**src/rtl/fifo_write_packer.sv**
```systemverilog
// Packs a narrow valid/ready lane stream into little-endian BITS-wide words
// and drives the async_fifo write port. Runs entirely on write_clk.
module fifo_write_packer #(
    parameter int                 BITS    = 32,
    parameter int                 IN_BITS = 8,
    parameter logic [IN_BITS-1:0] PAD     = '0
) (
    input  logic               write_clk,
    input  logic               write_rst_n,
    input  logic               s_valid,
    output logic               s_ready,
    input  logic [IN_BITS-1:0] s_data,
    input  logic               s_last,
    output logic               p_write_en,
    output logic [BITS-1:0]    p_write_data,
    input  logic               p_write_full,
    output logic [31:0]        word_count,
    output logic               partial
);

    localparam int RATIO  = BITS / IN_BITS;
    localparam int LANE_W = (RATIO > 1) ? $clog2(RATIO) : 1;

    if (((BITS % IN_BITS) != 0) || (RATIO < 2)) begin : g_bad_ratio
        $fatal(1, "fifo_write_packer: BITS/IN_BITS must be an integer >= 2");
    end

    localparam logic [BITS-1:0] PAD_WORD = {RATIO{PAD}};

    logic [BITS-1:0]   acc;
    logic [BITS-1:0]   merged;
    logic [BITS-1:0]   out_data;
    logic              out_valid;
    logic [LANE_W-1:0] lane;
    logic              accept;
    logic              complete;

    assign p_write_en   = out_valid & ~p_write_full;
    assign p_write_data = out_data;
    assign s_ready      = ~out_valid | ~p_write_full;
    assign accept       = s_valid & s_ready;
    assign complete     = (lane == LANE_W'(RATIO - 1)) | s_last;
    assign partial      = (lane != '0);

    // Unfilled lanes of acc already hold PAD, so inserting the current
    // lane yields the padded word on an early flush.
    always_comb begin
        merged = acc;
        for (int i = 0; i < RATIO; i++) begin
            if (lane == LANE_W'(i)) begin
                merged[i*IN_BITS +: IN_BITS] = s_data;
            end
        end
    end

    always_ff @(posedge write_clk or negedge write_rst_n) begin
        if (!write_rst_n) begin
            acc      <= PAD_WORD;
            lane     <= '0;
            out_data <= '0;
        end else if (accept) begin
            if (complete) begin
                out_data <= merged;
                acc      <= PAD_WORD;
                lane     <= '0;
            end else begin
                acc      <= merged;
                lane     <= lane + LANE_W'(1);
            end
        end
    end

    // A newly completed word takes priority so a write and a reload in the
    // same cycle keep out_valid high with no bubble.
    always_ff @(posedge write_clk or negedge write_rst_n) begin
        if (!write_rst_n) begin
            out_valid <= 1'b0;
        end else if (accept && complete) begin
            out_valid <= 1'b1;
        end else if (p_write_en) begin
            out_valid <= 1'b0;
        end
    end

    always_ff @(posedge write_clk or negedge write_rst_n) begin
        if (!write_rst_n) begin
            word_count <= '0;
        end else if (p_write_en) begin
            word_count <= word_count + 32'd1;
        end
    end

endmodule

```
**config.mk**
```make
export PLATFORM = ihp-sg13g2
export DESIGN_NAME = fifo_write_packer
export DESIGN_NICKNAME = d
export VERILOG_FILES = /design/src/rtl/fifo_write_packer.sv
export SDC_FILE = /design/constraint.sdc
export NUM_CORES = 1
export LEC_CHECK = 0
export BUFFER_PORTS_ARGS = -buffer_cell sg13g2_buf_2
export CORE_MARGIN = 25
export CORE_UTILIZATION = 25
export DETAILED_ROUTE_END_ITERATION = 8
export HOLD_SLACK_MARGIN = 0.12
export PLACE_DENSITY = 0.48
export SYNTH_ARGS = -nofsm -noshare
export SYNTH_HDL_FRONTEND = slang
export SYNTH_SLANG_ARGS = --single-unit
```
**constraint.sdc**
```tcl
create_clock -name write_clk -period 1.2 [get_ports write_clk]
set_input_delay 0.24 -clock write_clk [delete_from_list [all_inputs] [get_ports write_clk]]
set_output_delay 0.24 -clock write_clk [all_outputs]
set_load 0.005 [all_outputs]
```
Word level (Yosys, flattened, before mapping)
Cells that the tools add are included.
{"block": "totals", "reg_bits": 99, "inputBits": 13, "output_inout_bits": 67}
{"block": "classes", "add_sub_neg": 2, "reduce_logical": 5, "n_eq_ne": 3, "n_bitwise": 6, "muxes": 8}
{"cell": "32-bit by 1-bit adder with 32-bit output (second input constant)", "n": 1}
{"cell": "32-bit two-way mux", "n": 1}
{"cell": "8-bit two-way mux", "n": 4}
{"cell": "2-bit == test (second input constant)", "n": 2}
{"cell": "2-bit nonzero test", "n": 2}
{"cell": "2-bit by 1-bit adder with 2-bit output (second input constant)", "n": 1}
{"cell": "1-bit AND", "n": 2}
{"cell": "2-bit by 1-bit == test with 1-bit output (second input constant)", "n": 1}
{"cell": "2-bit zero test", "n": 1}
{"cell": "1-bit two-way mux", "n": 2}
{"cell": "2-bit two-way mux", "n": 1}
{"cell": "1-bit NOT", "n": 2}
{"cell": "1-bit bitwise OR", "n": 2}
{"cell": "2-bit AND reduction", "n": 1}
{"cell": "1-bit logical AND", "n": 1}

Logic depth before layout (Yosys ltp)
Gate-level depths: netlist (run 1).
{"block": "logic_depth", "ltp_word": 5, "mapped_depth": 7, "depth_no_buf": 5}

Worst setup path after synthesis (run 1)
No wires, ideal clock.
{"block": "synth_timing", "path_kind": "input -> register", "start": "input p_write_full", "end": "register word_count[17]", "stages": 6, "path_slack_ps": 21, "setup_time_ps": 123, "path_buffers": 1, "arrival_time_ps": 1056, "required_ps": 1077, "cell_sequence": "nor2b_2 > nand3_1 > nor3_2 > buf_8 > nand3_1 > xnor2_1"}
{"block": "synth_via", "elab_chain_len": 2}
{"item": "start, declared", "line": "16", "text": "input logic p_write_full,"}
{"item": "1-bit NOT", "line": "38", "text": "assign p_write_en = out_valid & ~p_write_full;"}
{"item": "1-bit AND", "line": "38"}
{"item": "end signal, assigned", "line": "89", "text": "word_count <= word_count + 32'd1;"}
{"item": "end, declared", "line": "17", "text": "output logic [31:0] word_count,"}
Every way passes these cells.
A chain may end at the register's enable or synchronous reset.

Final worst setup path (run 1)
{"block": "layout_timing", "start": "register word_count[12]", "end": "register word_count[22]"}
{"block": "layout_via", "elab_chain_len": 1}
{"item": "32-bit by 1-bit adder with 32-bit output", "line": "89"}
Every way passes these cells.

==> impl_metrics.toml, run 1 <==
[synthesis]
netlist_area_mm2 = 0.00776
seq_area_frac_synth_pct = 62.5
synth_nets = 419
ys_types = 26
syn_area_per_cell_um2 = 19.1
post-synth-top-area-cell = "dfrbpq_1"
yosys_warnings = 1
synth.top_cell.area_share_pct = 62.5
synth_most_common_cell = "dfrbpq_1"
synthTopCellsByArea = "dfrbpq_1 (62%), and2_1 (5.5%), xnor2_1 (5.0%)"
postSynth.topFlopCell = "dfrbpq_1"
synthCells = 406
synthTopCellsByCount = "dfrbpq_1 (99), and2_1 (47), nand2_1 (45), o21ai_1 (35), a21oi_1 (32)"
ys_ff_latch = 99

[worst_hold_path]
min_path_type = "input port to flip-flop"
min_from = "s_last"

[final_layout]
regArea_mm2 = 0.00485
post-route-util_pct = 33.0
final_nets = 589
area_growth_pct = 29.8
fin_cells = 587
fin_area_mm2 = 0.0101
fillers = 1981
antennaDiodeCount = 0
multiInputGateArea_mm2 = 0.00262
drive_gt1_share_pct = 24.0

[timing]
finalHoldViolations = 0
max_slew_margin_pct = 87.4
setup_slack_ps = 60.7
fmax_mhz = 878
setup-violations-final = 0
tns_ps = 0
worst_clock_skew_ps = 6.22
whs_ps = 204
period_needed_ps = 1140
rsz0062_at_grt = "yes"
slew_viol_final = 0
fanout_violations = 1
tightest_slew_ps = 316
post-route-period-util_pct = 94.9

[floorplanning]
die_area_mm2 = 0.0512
io_pins = 80
nWellTaps = 0
rows = 46
fp.dieW_um = 226
dieHeight_um = 226
start_util_pct = 25.4
core_area_mm2 = 0.0305

[detailed_routing]
ant_nets = 0
first_pass_iters = 4
vias = 3339
drt_iter0_drc = 112
wl_metal3_mm = 7.75
metal2_length_mm = 8.68
drt_drc_violations_left = 0
totalWireLength_mm = 16.6
viasPerCell = 5.69
wl_per_cell_um = 28.3
dr_wl_metal4_um = 164

[cts]
htreeDepth = 4
cts_root_buffer = "buf_8"
cts.sinks = 99
cts_tree = "done"
postCtsHoldBufs = 0
cts.clk_slew.worst_paths_ps = 30
numCtsBuffers = 17
clock_latency_ps = 300
clock_path_buffers = 2

[worst_setup_path]
endpoint_kind = "flip-flop"
startpoint = "word_count[12]"
required_ps = 1380
r2r_start = "word_count[12]"
path_max_fanout = 6
path_class = "flip-flop to flip-flop"
crit_arrival_ps = 1320
start_kind = "flip-flop"

[place]
routabilityCongestion = 0.538
dp.cells = 550
pre_cts_ws_ps = -76.8
place_area_mm2 = 0.00915
dp_hpwl_mm = 12.9
io_buffers = 79

[pwr]
power.density_mw_per_mm2 = 924
total_power_mw = 9.31
p_leak_nw = 1340
peakVddDrop_mv = 10.4

[global_routing]
grt_usage_pct = 4.45
grt_pass1_vias = 3510
antenna_found_initial = 0
grt_pass1_wl_mm = 25.0
grt-ovfl-total = 0
grt_start_max_net_pins = 17

[status]
status = "finished, violations left"
violations = "max-fanout violations"

[flow_run]
drv_cap = 0
[cell usage in the layout (no fill, tap or decap), drive strengths merged]
master,synthesis,layout
a21oi,32,32
nand2,45,45
nand2b,3,3
and2,47,47
a21o,2,2
o21ai,35,35
or3,1,1
inv,25,38
dfrbpq,99,99
and4,3,3
nor3,5,5
nand4,10,10
buf,19,187
and3,2,2
nor2b,4,4
nand3,12,12
nor2,4,4
a22oi,24,24
xnor2,27,27
xor2,5,5
nor4,2,2
[registers in the layout, indices dropped and copies added (netlist names)]
| register | flops |
|---|---|
| out_valid | 1 |
| word_count | 32 |
| lane | 2 |
| p_write_data | 32 |
| acc | 32 |
[what timing repair did]
action	in CTS	in global routing
setup endpoints to repair	2	42
resized for setup	9	2
setup buffers	1	6
pin swaps	1	14
[critical path, stage by stage (launching register included)]
cell and delay (ps):
dfrbpq_1 180, and2_1 110, nand4_1 180, nor3_2 170
buf_2 150, nand4_1 120, xnor2_1 120
[report_power, final]
part	switching, mW	total, mW	internal (mW)
registers	0.141	5.19	5.05
logic	0.567	1.08	0.517
clock network	1.01	3.04	2.03
[worst paths after layout]
check | end | slack, ps | depth (start not counted)
min | lane[0] | 200 | 3
min reg2reg | acc[31] | 270 | 1
min in group asynchronous | word_count[19] | 210 | 1
max in group asynchronous | word_count[23] | 490 | 4
max | word_count[22] | 60 | 6
max reg2reg | word_count[22] | 60 | 6
[kinds of logic after synthesis]
group	share of synthesized area [%]
AOI/OAI and AO/OA	11.5
xor gates and xnor gates	5.98
DFF	62.5
and+or+nand+nor	16.2
buffers and inverters	3.81
[layout make-up]
class | instances | share of cell area, %
clock buffers | 17 | 7.44
clock inverters | 13 | 0.702
inverters | 25 | 1.37
multi-input cells | 263 | 26.0
flip-flops and latches | 99 | 48.2
repair buffers | 170 | 16.4
[routing by layer]
metal | part of all wire (%) | up-vias | GRT usage (%)
Metal5 | 0 | - | 0
Metal4 | 0.99 | 0 | 0
Metal3 | 47 | 37 | 7.40
Metal2 | 52 | 1492 | 10.7
Metal1 | - | 1810 | -
(Power assumes the default switching activity.)
==> run 2: changes to the inputs <==
Settings changed: BUFFER_PORTS_ARGS -buffer_cell sg13g2_buf_2 to default, DONT_BUFFER_PORTS from default to 1, PLACE_DENSITY 0.48 to 0.45.
==> impl_metrics.toml, run 2 (synthesis results as in run 1) <==
[status]
status = "finished, violations left"
violations = "max-fanout violations"

[cts]
cts.clk_slew.worst_paths_ps = 30
cts.sinks = 99
cts_tree = "done"
clock_path_buffers = 2
clock_latency_ps = 300
numCtsBuffers = 17
htreeDepth = 4
cts_root_buffer = "buf_8"

[timing]
rsz0062_at_grt = "yes"
finalHoldViolations = 0
tns_ps = 0
slew_viol_final = 0
setup_slack_ps = 39.7
fanout_violations = 1
worst_clock_skew_ps = 5.63
fmax_mhz = 862
max_slew_margin_pct = 84.0
setup-violations-final = 0
post-route-period-util_pct = 96.7
period_needed_ps = 1160
tightest_slew_ps = 402

[floorplanning]
dieHeight_um = 226
rows = 46
io_pins = 80
die_area_mm2 = 0.0512
start_util_pct = 25.4
nWellTaps = 0
fp.dieW_um = 226
core_area_mm2 = 0.0305

[place]
pre_cts_ws_ps = 7.77
io_buffers = 0
routabilityCongestion = 0.524
dp_hpwl_mm = 11.8
dp.cells = 451

[worst_setup_path]
start_kind = "flip-flop"
endpoint_kind = "flip-flop"
slowest_delay_ps = 180
required_ps = 1380
crit_arrival_ps = 1340
r2r_cells = 7
path_cells = "and2_2 -> nand4_1 -> nor3_2 -> buf_8 -> buf_1 -> nand4_1 -> xnor2_1"
worst-path-stages = 7
cp_slowest_cell = "dfrbpq_1"
path_class = "flip-flop to flip-flop"
cp_num_buf_inv = 2
path_max_fanout = 8
cp_common_cell = "nand4_1"
critPathTopFamily = "simple AND/OR/NAND/NOR gates"

[worst_hold_path]
min_path_type = "input port to asynchronous set/reset pin"

[final_layout]
antennaDiodeCount = 0
layout_commonest_cell = "dfrbpq_1"
area_growth_pct = 21.6
drive_gt1_share_pct = 9.39
final_cell_mix = "dfrbpq_1 (99), buf_1 (56), nand2_1 (45), and2_1 (45), inv_1 (38)"
final_nets = 513
fin_cells = 511

[detailed_routing]
first_pass_iters = 4
drt_drc_violations_left = 0
vias = 3190
ant_nets = 0
wl_per_cell_um = 34.8
totalWireLength_mm = 17.8
drt_iter0_drc = 177
viasPerCell = 6.24

[global_routing]
grt_start_max_net_pins = 79
grt_pass1_vias = 3223
grt-ovfl-total = 0
antenna_found_initial = 0
grt_usage_pct = 4.61
grt_pass1_wl_mm = 25.3

[pwr]
total_power_mw = 9.05
peakVddDrop_mv = 11.2
power.density_mw_per_mm2 = 959
p_leak_nw = 1380

[flow_run]
drv_cap = 0
-- run 2: cell count changes in the layout (fill, tap and decap cells not counted), moves of 2 or more --
cell | previous run | this run
and2_1 | 47 | 45
buf_2 | 96 | 12
buf_8 | 13 | 6
dfrbpq_1 | 97 | 99
and2_2 | 0 | 2
dlygate4sd3_1 | 0 | 18
buf_4 | 6 | 2
dfrbpq_2 | 2 | 0
-- run 2: power breakdown --
part           internal, mW  switching (mW)
Combinational         0.328           0.436
Sequential             5.04           0.195
Clock                  2.03            1.01
Total                  7.40            1.64
-- run 2: path summary, 6_finish.rpt --
check                              endpoint           from  slack (ps)
min reg2reg                         acc[25]        acc[25]         270
min                         p_write_data[8]    write_rst_n          70
max in group asynchronous    word_count[29]    write_rst_n         110
max                          word_count[18]  word_count[7]          40
min in group write_clk     p_write_data[30]      s_data[6]         140
max reg2reg                  word_count[18]  word_count[7]          40
-- run 2: metrics by stage --
step | hold WS, ps | utilization (%) | instance area, um2
6_report | 74.7 | 30.9 | 9440
5_1_grt | 117 | 30.9 | 9440
4_1_cts | 121 | 30.3 | 9260
2_1_floorplan | 255 | - | 7760
3_3_place_gp | 264 | 26.8 | 8190
3_5_place_dp | 266 | 26.8 | 8190
-- run 2: final cells by class --
| type | instances | area (um2) |
|---|---|---|
| multi-input cells | 263 | 2630 |
| inverters | 25 | 136 |
| fillers | 1987 | 21100 |
| clock inverters | 13 | 70.8 |
| flip-flops and latches | 99 | 4850 |
| repair buffers | 94 | 1000 |
| clock buffers | 17 | 749 |
-- run 2: timing repair --
action	4_1_cts	5_1_grt
hold buffers	15	3
setup endpoints to repair	0	34
hold endpoints to repair	55	4
gates resized for setup	0	9
setup buffers	0	9
-- run 2: per-layer routing --
layer	up-vias	routed length, um	part of all wire, %	global-route usage (%)
Metal5	-	4	0.022	0
Metal4	2	272	1.5	0
Metal3	48	8410	47	7.85
Metal2	1476	9090	51	10.9
Metal1	1664	-	-	-
==> run 3: changes to the inputs <==
Settings changed: GPL_TIMING_DRIVEN from default to 0, HOLD_SLACK_MARGIN 0.12 to 0.1.
==> impl_metrics.toml, run 3 (synthesis results as in run 1) <==
[floorplanning]
die_area_mm2 = 0.0512
fp.dieW_um = 226
rows = 46
dieHeight_um = 226
nWellTaps = 0
start_util_pct = 25.4
core_area_mm2 = 0.0305
io_pins = 80

[cts]
clock_latency_ps = 300
cts.clk_slew.worst_paths_ps = 30
cts_tree = "done"
cts.sinks = 99
numCtsBuffers = 17
cts_root_buffer = "buf_8"
clock_path_buffers = 2
htreeDepth = 4

[worst_setup_path]
path_class = "flip-flop to flip-flop"
endpoint_kind = "flip-flop"
required_ps = 1380
path_max_fanout = 8
path_cells = "nor2b_2 -> nand3_1 -> buf_2 -> nor3_2 -> buf_8 -> buf_16 -> buf_1 -> nand2_2 -> xnor2_1"
slowest_delay_ps = 180
cp_slowest_cell = "dfrbpq_2"
crit_arrival_ps = 1450
start_kind = "flip-flop"

[pwr]
peakVddDrop_mv = 6.88
total_power_mw = 9.20
p_leak_nw = 1360
power.density_mw_per_mm2 = 934

[status]
violations = "max-fanout violations, negative setup slack"
status = "finished, violations left"

[global_routing]
grt_start_max_net_pins = 97
grt_pass1_wl_mm = 26.1
antenna_found_initial = 0
grt_usage_pct = 4.81
grt-ovfl-total = 0
grt_pass1_vias = 3286

[timing]
rsz0062_at_grt = "yes"
setup-violations-final = 13
tns_ps = -471
period_needed_ps = 1260
slew_viol_final = 0
max_slew_margin_pct = 87.8
worst_clock_skew_ps = 4.43
fanout_violations = 1
whs_ps = 57.6
tightest_slew_ps = 307
setup_slack_ps = -62.5
fmax_mhz = 792
post-route-period-util_pct = 105
finalHoldViolations = 0

[detailed_routing]
first_pass_iters = 4
ant_nets = 0
drt_iter0_drc = 129
drt_drc_violations_left = 0
totalWireLength_mm = 18.1
vias = 3161
wl_per_cell_um = 36.6
viasPerCell = 6.41

[final_layout]
multiInputGateArea_mm2 = 0.00269
final_nets = 495
regArea_mm2 = 0.00487
drive_gt1_share_pct = 19.7
layout_commonest_cell = "dfrbpq_1"
antennaDiodeCount = 0
area_growth_pct = 26.8
final_cell_mix = "dfrbpq_1 (87), and2_1 (43), inv_1 (37), o21ai_1 (35), a21oi_1 (32)"
fillers = 1969
fin_area_mm2 = 0.00984

[place]
routabilityCongestion = 0.526
dp_hpwl_mm = 12.0
io_buffers = 0
pre_cts_ws_ps = -485
place_area_mm2 = 0.00789

[flow_run]
drv_cap = 0

[worst_hold_path]
min_path_type = "input port to asynchronous set/reset pin"
[run 3: worst max-delay path, delay by kind of cell, from the launching register on]
family / cells / cell delay [ps]
and+or+nand+nor: 4 / 490
buffers and inverters: 4 / 380
DFF: 1 / 180
xor gates and xnor gates: 1 / 90
[run 3: final timing paths]
| kind | to | depth (start not counted) | slack, ps | from |
|---|---|---|---|---|
| worst max-delay path | word_count[19] | 9 | -60 | out_valid |
| worst min-delay path | word_count[27] | 0 | 60 | write_rst_n |
| worst max register to register | word_count[19] | 9 | -60 | out_valid |
| worst min register to register | acc[25] | 1 | 270 | acc[25] |
| max in group asynchronous | word_count[21] | 1 | 670 | write_rst_n |
| min in group write_clk | p_write_data[13] | 3 | 120 | s_data[5] |
[run 3: power by group]
group / switching, mW / total (mW) / internal (mW)
Clock: 1.01 / 3.04 / 2.03
Combinational: 0.410 / 0.858 / 0.449
Sequential: 0.245 / 5.30 / 5.05
Total: 1.66 / 9.20 / 7.53
[run 3: routing by layer]
layer	vias up	wire, um	part of all wire, %	global-route usage [%]
Metal1	1621	-	-	-
Metal2	1483	9130	51	11.2
Metal3	53	8510	47	8.29
Metal4	4	411	2.3	0.0683
Metal5	-	7	0.039	0
[run 3: final cells by class]
type	count	share of cell area (%)
Sequential cell	99	49.5
Multi-Input combinational cell	263	27.3
Timing Repair Buffer	59	10.0
Clock buffer	17	7.61
Buffer	17	3.46
Inverter	25	1.40
Clock inverter	13	0.719
[run 3: what timing repair did]
item / CTS / global route
endpoints found under the setup margin: 85 / 82
setup buffers: 22 / 17
pin swaps: 11 / 23
hold buffers: 11 / 1
gates cloned: 0 / 0
resized for setup: 61 / 59
endpoints found under the hold margin: 30 / 1
[run 3: through the flow]
stage / instances / util [%]
finish: 493 / 32.2
global route: 493 / 32.2
CTS: 477 / 30.4
detailed placement: 424 / 25.8
global placement: 406 / 25.4
floorplan: 406 / -
